## src/rtl/frame_crc_tx.sv

```systemverilog
// Block framer: buffers payload bytes, then streams them one per clock followed by
// a CRC-8 byte. start flags the first payload byte, stop flags the CRC byte, and a
// fixed idle gap follows every frame before the next one may start.
module frame_crc_tx #(
  parameter int unsigned  MAX_LEN    = 16,
  parameter int unsigned  GAP_CYCLES = 5,
  parameter logic [7:0]   CRC_POLY   = 8'h07,
  parameter logic [7:0]   CRC_INIT   = 8'h00,
  localparam int unsigned CntW       = $clog2(MAX_LEN + 1)
) (
  input  logic            clock,
  input  logic            reset,
  input  logic            wr_en,
  input  logic [7:0]      wr_data,
  input  logic            send,
  output logic            start,
  output logic            stop,
  output logic [7:0]      datain,
  output logic            busy,
  output logic [CntW-1:0] count,
  output logic            full,
  output logic            wr_drop
);

  localparam int unsigned IdxW = (MAX_LEN > 1) ? $clog2(MAX_LEN) : 1;
  localparam int unsigned GapW = (GAP_CYCLES > 1) ? $clog2(GAP_CYCLES + 1) : 1;

  localparam logic [CntW-1:0] MaxCnt  = CntW'(MAX_LEN);
  // Gap counter is loaded with GAP_CYCLES-1 so the GAP state lasts GAP_CYCLES cycles.
  localparam logic [GapW-1:0] GapLast = (GAP_CYCLES > 0) ? GapW'(GAP_CYCLES - 1) : '0;

  typedef enum logic [1:0] {
    StIdle,
    StSendData,
    StSendCrc,
    StGap
  } state_e;

  // One byte of CRC-8, MSB first, no reflection.
  function automatic logic [7:0] crc_byte(input logic [7:0] crc_in, input logic [7:0] data);
    logic [7:0] c;
    c = crc_in ^ data;
    for (int i = 0; i < 8; i++) begin
      c = c[7] ? ((c << 1) ^ CRC_POLY) : (c << 1);
    end
    return c;
  endfunction

  state_e          state_q, state_d;
  logic [CntW-1:0] count_q, count_d;
  logic [CntW-1:0] idx_q, idx_d;
  logic [GapW-1:0] gap_q, gap_d;
  logic [7:0]      crc_q, crc_d;
  logic            start_q, start_d;
  logic            stop_q, stop_d;
  logic [7:0]      datain_q, datain_d;
  logic            busy_q, busy_d;
  logic            full_q, full_d;
  logic            wr_drop_q, wr_drop_d;
  logic [7:0]      buf_q [MAX_LEN];
  logic [7:0]      buf_d [MAX_LEN];
  logic [7:0]      launch_byte;
  logic [7:0]      next_byte;

  // Next-state, buffer write and registered-output values.
  always_comb begin
    state_d     = state_q;
    count_d     = count_q;
    idx_d       = idx_q;
    gap_d       = gap_q;
    crc_d       = crc_q;
    start_d     = 1'b0;
    stop_d      = 1'b0;
    datain_d    = 8'h00;
    busy_d      = 1'b0;
    wr_drop_d   = 1'b0;
    buf_d       = buf_q;
    // With an empty buffer, the byte written alongside send is the first byte.
    launch_byte = (count_q == '0) ? wr_data : buf_q[0];
    next_byte   = buf_q[IdxW'(idx_q)];

    unique case (state_q)
      StIdle: begin
        if (wr_en) begin
          if (full_q) begin
            wr_drop_d = 1'b1;
          end else begin
            buf_d[IdxW'(count_q)] = wr_data;
            count_d               = count_q + 1'b1;
          end
        end
        // count_d already includes a write accepted this cycle.
        if (send && (count_d != '0)) begin
          state_d  = StSendData;
          start_d  = 1'b1;
          busy_d   = 1'b1;
          datain_d = launch_byte;
          crc_d    = crc_byte(CRC_INIT, launch_byte);
          idx_d    = CntW'(1);
        end
      end

      StSendData: begin
        busy_d    = 1'b1;
        wr_drop_d = wr_en;
        if (idx_q < count_q) begin
          datain_d = next_byte;
          crc_d    = crc_byte(crc_q, next_byte);
          idx_d    = idx_q + 1'b1;
        end else begin
          state_d  = StSendCrc;
          stop_d   = 1'b1;
          datain_d = crc_q;
        end
      end

      StSendCrc: begin
        wr_drop_d = wr_en;
        count_d   = '0;
        idx_d     = '0;
        crc_d     = CRC_INIT;
        if (GAP_CYCLES == 0) begin
          state_d = StIdle;
        end else begin
          state_d = StGap;
          busy_d  = 1'b1;
          gap_d   = GapLast;
        end
      end

      StGap: begin
        wr_drop_d = wr_en;
        if (gap_q == '0) begin
          state_d = StIdle;
        end else begin
          busy_d = 1'b1;
          gap_d  = gap_q - 1'b1;
        end
      end

      default: begin
        state_d = StIdle;
      end
    endcase

    full_d = (count_d == MaxCnt);
  end

  // Control state and registered outputs; reset aborts any frame in progress.
  always_ff @(posedge clock) begin
    if (reset) begin
      state_q   <= StIdle;
      count_q   <= '0;
      idx_q     <= '0;
      gap_q     <= '0;
      crc_q     <= CRC_INIT;
      start_q   <= 1'b0;
      stop_q    <= 1'b0;
      datain_q  <= 8'h00;
      busy_q    <= 1'b0;
      full_q    <= 1'b0;
      wr_drop_q <= 1'b0;
    end else begin
      state_q   <= state_d;
      count_q   <= count_d;
      idx_q     <= idx_d;
      gap_q     <= gap_d;
      crc_q     <= crc_d;
      start_q   <= start_d;
      stop_q    <= stop_d;
      datain_q  <= datain_d;
      busy_q    <= busy_d;
      full_q    <= full_d;
      wr_drop_q <= wr_drop_d;
    end
  end

  // Payload storage; contents are don't-care once count is cleared.
  always_ff @(posedge clock) begin
    buf_q <= buf_d;
  end

  assign start   = start_q;
  assign stop    = stop_q;
  assign datain  = datain_q;
  assign busy    = busy_q;
  assign count   = count_q;
  assign full    = full_q;
  assign wr_drop = wr_drop_q;

endmodule

```

## config.mk

```make
export PLATFORM = asap7
export DESIGN_NAME = frame_crc_tx
export DESIGN_NICKNAME = d
export VERILOG_FILES = /design/src/rtl/frame_crc_tx.sv
export SDC_FILE = /design/constraint.sdc
export NUM_CORES = 1
export LEC_CHECK = 0
export BUFFER_PORTS_ARGS = -buffer_cell BUFx2_ASAP7_75t_R
export CAP_MARGIN = 30
export CORE_MARGIN = 1
export CORE_UTILIZATION = 45
export CORNER = BC
export CTS_BUF_LIST = BUFx8_ASAP7_75t_R
export CTS_CLUSTER_SIZE = 25
export DETAILED_ROUTE_END_ITERATION = 10
export MAX_ROUTING_LAYER = M5
export PLACE_DENSITY = 0.65
export SLEW_MARGIN = 20
export SYNTH_ARGS = -nofsm -noshare
export SYNTH_HDL_FRONTEND = slang
export SYNTH_SLANG_ARGS = --single-unit
```

## constraint.sdc

```tcl
# times in ps, capacitances in fF
create_clock -name clock -period 840 [get_ports clock]
set_clock_uncertainty 15 [all_clocks]
set_input_delay 84 -clock clock [delete_from_list [all_inputs] [get_ports clock]]
set_output_delay 84 -clock clock [all_outputs]
set_load 0.5 [all_outputs]
```

==> results.py, run 1 <==
metrics = {
    "floorplanning": {
        "die_w_um": 18.93,
        "core-area_um2": 282.9,
        "placementRows": 62,
        "start_util_pct": 45.58,
        "io_pins": 30,
        "die_area_um2": 358.3,
        "die_h_um": 18.93,
    },
    "final_layout": {
        "instances_no_fill": 1130,
        "drive_gt1_share_pct": 29.03,
        "nets": 1006,
        "antenna_cells": 0,
        "design_area_um2": 133.2,
        "final_util_pct": 47.06,
        "nFillCells": 1430,
        "area_growth_pct": 3.244,
        "multi_input_area_um2": 71.08,
        "ff_latch_area_um2": 47.84,
    },
    "setup_path": {
        "end_kind": "register",
        "cp_max_fo": 53,
        "path_class": "reg -> reg",
        "rrSetupSlack_ps": 393,
        "ff2ff_path_depth": 8,
        "cp-start-kind": "register",
        "r2r_start": "idx_q[0]",
        "cp.arrival_ps": 473,
        "r2r_end": "crc_q[0]",
        "crit_required_ps": 866,
    },
    "sta": {
        "fin_crit_sh_pct": 53.24,
        "finalMaxSlewViolations": 0,
        "fin_crit_ps": 447.2,
        "timing.hold.ws_ps": 23.38,
        "rsz0062_at_grt": "false",
        "tightestPinTransition_ps": 188.0,
        "slew-limit-headroom_pct": 41.24,
        "fmax_mhz": 2236,
        "setup_viol": 0,
        "setup-tns-final_ps": 0,
        "final_hold_viol_count": 0,
    },
    "route": {
        "wl_um": 2702,
        "firstDrtPassIters": 4,
        "routed_via_density": 7.726,
        "dr_wl_m4_um": 202,
        "drt_iter0_drc": 225,
        "drc": 0,
        "wl_per_cell_um": 2.391,
        "num_vias": 8730,
        "highest_layer": "M5",
        "wl_m3_um": 1234,
        "ant_nets": 0,
        "wl_m2_um": 1209,
    },
    "run_status": {
        "status": "complete, no violations",
    },
    "clock_network": {
        "cts_buffers": 17,
        "cts_hold_buf": 0,
        "cts_resized": 0,
        "cts-root-buf": "BUFx8",
        "htreeDepth": 4,
        "clock_latency_ps": 50,
        "cts_tree": "done",
        "cts.sinks": 164,
        "path_clk_slew_ps": 14,
        "cts_setup_buffers": 0,
        "clockBufferDepth": 2,
    },
    "pwr": {
        "vdd_drop_max_mv": 2.534,
        "power.density_nw_per_um2": 8143,
        "cellLeakagePower_nw": 87.06,
    },
    "synthesis": {
        "synth_area_um2": 129.0,
        "synthArstFlopShare_pct": 0,
        "synth_common_cells": "164 x DFFHQNx1, 127 x NAND2x1, 124 x AO21x1",
        "synth_seq_cells": 164,
        "synth_top_cell_area_share_pct": 37.08,
        "yosys.cell_count.top_type": "DFFHQNx1",
        "synth_top_cell_by_area": "DFFHQNx1",
        "ys_warn_count": 1,
        "synthCells": 1025,
        "synth_area_leaders": "DFFHQNx1 37%, NAND2x1 8.6%, AO21x1 8.4%",
        "syn_avg_cell_area_um2": 0.1258,
        "synth_seq_area_share_pct": 37.08,
        "ys_types": 38,
        "synthFlopType": "DFFHQNx1",
        "synth_nets": 1037,
    },
    "global_routing": {
        "grt_max_degree": 55,
        "grt_overflow": 0,
        "grt_usage_pct": 11.93,
        "first_global_vias": 7582,
        "grt_pass1_wl_um": 4123,
    },
    "min_path": {
        "min_to": "idx_q[4]",
        "min_from": "idx_q[4]",
        "worstHoldPathCells": 1,
        "worstHoldPathType": "reg -> reg",
    },
    "placement": {
        "routabilityCongestion": 0.6338,
        "placed_area_um2": 128.6,
        "port_buffers": 29,
        "dpl.hpwl_um": 1849,
        "place_inst": 1099,
    },
    "run": {
        "cap_violations": 0,
    },
}
-- flip-flops by register name (all words and copies together) (netlist names) --
name,flops
stop,1
gap_q,3
start,1
busy,1
idx_q,5
full,1
crc_q,8
buf_q,128
datain,8
count,5
wr_drop,1
state_q,2
-- routing by layer --
| metal | vias up | GRT usage (%) |
|---|---|---|
| M3 | 418 | 17.34 |
| M5 | 0 | 2.055 |
| M1 | 3447 | - |
| M2 | 4815 | 23.24 |
| M4 | 50 | 2.031 |
| M6 | 0 | - |
| M7 | - | - |
-- cell families (layout without fill, tap and decap cells) --
group	after synthesis	after routing	synth area share (%)
AND/OR/NAND/NOR	345	345	24.04
XOR/XNOR	21	21	2.611
buffers and inverters	166	147	7.811
flip-flops	164	164	37.08
AO/OA/AOI/OAI	329	329	28.45
-- how the worst max path moves through the flow --
stage	slack, ps	cells after the start	endpoint	startpoint
4_1_cts	410	8	crc_q[0]	idx_q[0]
3_3_place_gp	409	8	crc_q[0]	idx_q[0]
6_report	393	8	crc_q[0]	idx_q[0]
5_1_grt	385	8	crc_q[0]	idx_q[0]
3_5_place_dp	407	8	crc_q[0]	idx_q[0]
2_1_floorplan	537	9	crc_q[6]	wr_en
-- cell usage in the layout (no fill, tap or decap), types with 11 or more instances in the layout --
cell type / synthesis / routed
OA33x2: 14 / 14
AND2x2: 33 / 33
XNOR2x2: 16 / 16
AND3x1: 22 / 22
OA211x2: 67 / 67
OR3x1: 15 / 15
NAND2x1: 127 / 127
OA21x2: 67 / 67
NOR2x1: 118 / 118
BUFx8: 0 / 21
AO21x1: 124 / 124
BUFx2: 72 / 29
AOI211x1: 11 / 11
AO211x2: 11 / 11
INVx1: 83 / 84
DFFHQNx1: 164 / 163
-- stage by stage --
step,setup slack (ps),total power [mW]
after floorplan,537.2,0.8212
after global placement,408.7,0.8527
after detailed placement,406.8,0.8538
after CTS,410.2,1.086
after global routing,384.9,1.115
final,392.8,1.084
-- worst max-delay path: stages, from the launching register on --
cell	delay, ps
DFFHQNx2	99
INVx2	81
OA211x2	58
OA33x2	38
AO21x1	22
OA211x2	32
OR4x1	26
OA211x2	28
AOI21x1	9
-- cell type report --
| cell class | instances | area share [%] |
|---|---|---|
| multi-input combinational | 695 | 53.38 |
| sequential | 164 | 35.92 |
| inverter | 85 | 2.814 |
| clock buffer | 21 | 2.759 |
| tap | 124 | 2.715 |
| timing repair buffer | 31 | 1.719 |
| clock inverter | 10 | 0.6898 |
-- report_power, final --
group          total [mW]  internal, mW  switching, mW  leakage [nW]
Clock               0.238         0.120          0.118          3.90
Combinational       0.418         0.222          0.196          60.4
Sequential          0.428         0.372         0.0555          22.8
(Power assumes the default switching activity.)
==> run 2: changes to the inputs <==
PLACE_DENSITY = 0.67   (was 0.65)
clock period = 360 ps   (was 840 ps; I/O delays follow)
==> results.py, run 2 (synthesis results as in run 1) <==
metrics = {
    "floorplanning": {
        "die_h_um": 18.93,
        "start_util_pct": 45.58,
        "placementRows": 62,
        "io_pins": 30,
        "die_w_um": 18.93,
        "die_area_um2": 358.3,
        "core-area_um2": 282.9,
    },
    "setup_path": {
        "cp.arrival_ps": 358,
        "crit_top_cell": "OA211x2",
        "end_kind": "register",
        "cp-start-kind": "register",
        "critPathMaxStageDelay_ps": 57,
        "crit_required_ps": 386,
        "path_class": "reg -> reg",
        "cp_max_fo": 68,
        "crit_chain": "BUFx24 -> OA211x2 -> OA33x2 -> AO21x1 -> OA211x2 -> OR4x1 -> OA211x2 -> AOI21x1",
        "cp_slowest_cell": "DFFHQNx2",
    },
    "sta": {
        "final_hold_viol_count": 0,
        "tightestPinTransition_ps": 130.4,
        "fin_crit_ps": 332.8,
        "fmax_mhz": 3005,
        "slew-limit-headroom_pct": 59.26,
        "fin_crit_sh_pct": 92.44,
        "setup-tns-final_ps": 0,
        "setup_viol": 0,
        "timing.hold.ws_ps": 2.802,
        "rsz0062_at_grt": "false",
        "finalMaxSlewViolations": 0,
    },
    "clock_network": {
        "cts.sinks": 164,
        "clock_latency_ps": 53,
        "cts_tree": "done",
        "clockBufferDepth": 2,
        "path_clk_slew_ps": 17,
        "cts_buffers": 17,
        "htreeDepth": 4,
        "cts-root-buf": "BUFx8",
    },
    "route": {
        "wl_per_cell_um": 2.367,
        "wl_m2_um": 1122,
        "routed_via_density": 7.741,
        "drt_iter0_drc": 213,
        "ant_nets": 0,
        "wl_m3_um": 1328,
        "drc": 0,
        "firstDrtPassIters": 4,
        "wl_um": 2708,
        "dr_wl_m4_um": 223,
        "num_vias": 8856,
    },
    "placement": {
        "routabilityCongestion": 0.6611,
        "port_buffers": 29,
        "dpl.hpwl_um": 1881,
    },
    "final_layout": {
        "nets": 1019,
        "final_common_cell": "DFFHQNx1",
        "top_register": "buf_q",
        "nFillCells": 1417,
        "area_growth_pct": 6.398,
        "multi_input_area_um2": 71.08,
        "drive_gt1_share_pct": 30.10,
        "largest_reg_flops": 128,
        "antenna_cells": 0,
        "ff_latch_area_um2": 47.84,
        "final_cell_mix": "163 x DFFHQNx1, 127 x NAND2x1, 124 x AO21x1",
    },
    "global_routing": {
        "first_global_vias": 7652,
        "grt_pass1_wl_um": 4144,
        "grt_overflow": 0,
        "grt_max_degree": 69,
        "grt_usage_pct": 11.93,
    },
    "pwr": {
        "cellLeakagePower_nw": 89.85,
        "vdd_drop_max_mv": 5.424,
        "power.density_nw_per_um2": 18920,
    },
    "run": {
        "cap_violations": 0,
    },
    "run_status": {
        "status": "complete, no violations",
    },
    "min_path": {
        "worstHoldPathType": "in -> reg",
    },
}
[run 2: cell count changes in the layout (fill, tap and decap cells not counted), sizes merged]
cell | before | now
BUF | 52 | 61
INV | 95 | 89
CKINVDC | 0 | 11
[run 2: final cells by class]
| type | count | area share (%) |
|---|---|---|
| clock buffers | 17 | 2.167 |
| well taps | 124 | 2.635 |
| flip-flops and latches | 164 | 34.86 |
| clock inverters | 15 | 2.996 |
| multi-input cells | 695 | 51.80 |
| inverters | 85 | 2.731 |
| repair buffers | 44 | 2.816 |
[run 2: timing repair]
action,CTS,global route
gates resized for setup,0,0
setup buffers,0,0
hold endpoints to repair,8,0
hold buffers,2,0
[run 2: final timing paths]
path	start	to	slack (ps)	cells after the start
max	idx_q[0]	crc_q[0]	27	8
min	reset	count[0]	3	3
max reg2reg	idx_q[0]	crc_q[0]	27	8
min reg2reg	idx_q[4]	idx_q[4]	23	1
[run 2: through the flow]
| stage | worst slack, ps | cell area, µm² | power [mW] | util (%) | instances |
|---|---|---|---|---|---|
| after global placement | 36.88 | 130.0 | 2.008 | 45.94 | 1110 |
| after CTS | 36.93 | 137.2 | 2.597 | 48.50 | 1144 |
| final | 27.22 | 137.2 | 2.596 | 48.50 | 1144 |
| after global routing | 21.54 | 137.2 | 2.664 | 48.50 | 1144 |
| after detailed placement | 35.02 | 130.0 | 2.010 | 45.94 | 1110 |
| after floorplan | 73.86 | 129.0 | 1.916 | - | 1025 |
[run 2: worst max-delay path, delay by kind of cell, from the launching register on]
kind	cells	cell delay, ps
compound gates	6	173
flops	1	57
buf+inv	1	29
simple gates	1	27
[run 2: power by group]
part,total [mW],switching [mW],internal (mW)
clock,0.603,0.341,0.262
sequential,0.972,0.106,0.866
combinational,1.02,0.488,0.532
[run 2: layer usage]
| metal | GRT usage [%] | part of all wire [%] | vias to the layer above |
|---|---|---|---|
| M7 | - | 0 | - |
| M6 | - | 0 | 0 |
| M5 | 1.544 | 1.2 | 0 |
| M4 | 2.541 | 8.2 | 48 |
| M3 | 18.36 | 49 | 426 |
| M2 | 21.98 | 41 | 4909 |
| M1 | - | - | 3473 |
==> run 3: changes to the inputs <==
ABC_AREA = 1   (was unset)
==> results.py, run 3 <==
metrics = {
    "setup_path": {
        "path_class": "reg -> reg",
        "cp.arrival_ps": 378,
        "cp-start-kind": "register",
        "r2r_start": "idx_q[0]",
        "cp_slowest_cell": "DFFHQNx2",
        "critPathTopFamily": "simple AND/OR/NAND/NOR gates",
        "end_kind": "register",
        "crit_required_ps": 386,
        "cp_max_fo": 73,
        "crit_top_cell": "NAND2x1",
        "rrSetupSlack_ps": 8,
        "ff2ff_path_depth": 13,
        "r2r_end": "crc_q[4]",
        "crit_buf_inv": 2,
        "crit_chain": "BUFx24 -> AND2x2 -> AOI211x1 -> OAI21x1 -> NAND2x1 -> NOR2x1 -> NOR2x1 -> XOR2x1 -> XOR2x2 -> INVx2 -> NAND2x1 -> NAND2x1 -> AOI21x1",
        "critPathMaxStageDelay_ps": 52,
    },
    "final_layout": {
        "top_register": "buf_q",
        "antenna_cells": 0,
        "drive_gt1_share_pct": 23.94,
        "largest_reg_flops": 128,
        "nets": 1177,
        "nFillCells": 1637,
        "area_growth_pct": 5.172,
        "instances_no_fill": 1308,
        "final_cell_mix": "183 x NAND2x1, 163 x DFFHQNx1, 143 x NOR2x1",
        "final_common_cell": "NAND2x1",
        "design_area_um2": 147.7,
    },
    "pwr": {
        "power.density_nw_per_um2": 23680,
        "cellLeakagePower_nw": 96.88,
        "vdd_drop_max_mv": 6.716,
    },
    "route": {
        "num_vias": 9180,
        "firstDrtPassIters": 4,
        "drc": 0,
        "routed_via_density": 7.018,
        "drt_iter0_drc": 98,
        "ant_nets": 0,
        "wl_um": 2820,
        "wl_per_cell_um": 2.156,
    },
    "synthesis": {
        "synth_seq_area_share_pct": 34.06,
        "syn_avg_cell_area_um2": 0.1220,
        "synth_top_cell_area_share_pct": 34.06,
        "synth_nets": 1163,
        "synthCells": 1151,
        "yosys.cell_count.top_type": "NAND2x1",
        "synth_area_um2": 140.4,
        "ys_warn_count": 1,
        "synthFlopType": "DFFHQNx1",
        "synth_top_cell_by_area": "DFFHQNx1",
        "synthArstFlopShare_pct": 0,
        "ys_types": 41,
        "synth_area_leaders": "DFFHQNx1 34%, NAND2x1 11%, NOR2x1 8.9%",
        "synth_common_cells": "183 x NAND2x1, 164 x DFFHQNx1, 143 x NOR2x1",
        "synth_seq_cells": 164,
    },
    "floorplanning": {
        "start_util_pct": 45.44,
        "die_h_um": 19.66,
        "placementRows": 65,
        "die_w_um": 19.66,
        "io_pins": 30,
        "core-area_um2": 309.0,
        "die_area_um2": 386.6,
    },
    "clock_network": {
        "cts_setup_buffers": 0,
        "cts_resized": 0,
        "cts.sinks": 164,
        "cts-root-buf": "BUFx8",
        "cts_hold_buf": 7,
        "cts_buffers": 17,
        "cts_tree": "done",
        "clockBufferDepth": 2,
        "path_clk_slew_ps": 15,
        "htreeDepth": 4,
        "clock_latency_ps": 51,
    },
    "min_path": {
        "min_from": "wr_data[5]",
        "worstHoldPathType": "in -> reg",
        "worstHoldPathCells": 2,
        "min_to": "buf_q[125]",
    },
    "sta": {
        "finalMaxSlewViolations": 0,
        "final_hold_viol_count": 0,
        "fmax_mhz": 2842,
        "setup_viol": 0,
        "rsz0062_at_grt": "false",
        "fin_crit_sh_pct": 97.73,
        "setup-tns-final_ps": 0,
        "fin_crit_ps": 351.8,
        "slew-limit-headroom_pct": 53.12,
        "tightestPinTransition_ps": 150.0,
    },
    "placement": {
        "placed_area_um2": 141.9,
        "routabilityCongestion": 0.6275,
        "dpl.hpwl_um": 2017,
        "place_inst": 1268,
        "port_buffers": 29,
    },
    "global_routing": {
        "grt_max_degree": 74,
        "grt_overflow": 0,
        "first_global_vias": 8242,
        "grt_pass1_wl_um": 4384,
        "grt_usage_pct": 11.84,
    },
    "run_status": {
        "status": "complete, no violations",
    },
    "run": {
        "cap_violations": 0,
    },
}
==> run 3: changes by cell type in the layout (fill, tap and decap cells not counted), moves of 18 or more <==
cell	previous run	this run
OAI21x1	2	68
OA211x2	67	6
AOI21x1	9	68
NAND2x1	127	183
OA21x2	67	111
INVx1	83	121
NOR2x1	118	143
AO21x1	124	104
XOR2x2	5	23
==> run 3: final cells by class <==
class / count / area [µm²] / area share [%]
sequential: 164 / 47.84 / 32.40
timing repair buffer: 56 / 4.884 / 3.308
multi-input combinational: 797 / 80.15 / 54.28
clock inverter: 11 / 1.516 / 1.027
clock buffer: 21 / 3.674 / 2.488
inverter: 129 / 5.803 / 3.930
tap: 130 / 3.791 / 2.567
==> run 3: worst register-to-register path: cells and delay by family (launching register included) <==
| family | cells | stage delay [ps] |
|---|---|---|
| simple gates | 6 | 145 |
| xor+xnor | 2 | 61 |
| flops | 1 | 52 |
| buf+inv | 2 | 39 |
| compound gates | 3 | 33 |
==> run 3: cells by family after synthesis <==
| group | count (synthesis) | synth area share [%] |
|---|---|---|
| and+or+nand+nor | 392 | 25.46 |
| AOI/OAI and AO/OA | 379 | 28.64 |
| xor gates and xnor gates | 26 | 2.981 |
| buffers and inverters | 190 | 8.848 |
| DFF | 164 | 34.06 |
==> run 3: how the worst max path moves through the flow <==
stage	slack, ps	cells past startpoint	from	to
3_3_place_gp	40	15	idx_q[0]	crc_q[2]
6_report	8	13	idx_q[0]	crc_q[4]
4_1_cts	40	15	idx_q[0]	crc_q[2]
5_1_grt	7	13	idx_q[0]	crc_q[4]
2_1_floorplan	80	14	idx_q[1]	crc_q[4]
3_5_place_dp	38	15	idx_q[0]	crc_q[2]
==> run 3: stage by stage <==
step,utilization (%),hold slack [ps],power (mW),setup WS [ps]
3_5_place_dp,45.92,28.97,2.936,37.67
6_report,47.79,2.252,3.496,8.183
4_1_cts,47.77,1.012,3.500,39.84
5_1_grt,47.79,0.6310,3.606,7.274
3_3_place_gp,45.92,28.88,2.923,40.02
2_1_floorplan,-,18.87,2.785,80.15
==> run 3: metal layers <==
layer / vias to the layer above / part of all wire (%) / global-route usage, % / routed length (µm)
M6: 0 / 0 / - / 0
M7: - / 0 / - / 0
M1: 3740 / - / - / -
M4: 31 / 5.6 / 1.790 / 158
M2: 5071 / 43 / 21.70 / 1209
M3: 338 / 50 / 18.81 / 1417
M5: 0 / 1.2 / 1.690 / 33
==> run 3: power by group <==
group | total [mW] | internal [mW] | switching, mW
combinational | 1.93 | 0.799 | 1.14
sequential | 0.989 | 0.903 | 0.0854
clock | 0.573 | 0.285 | 0.287
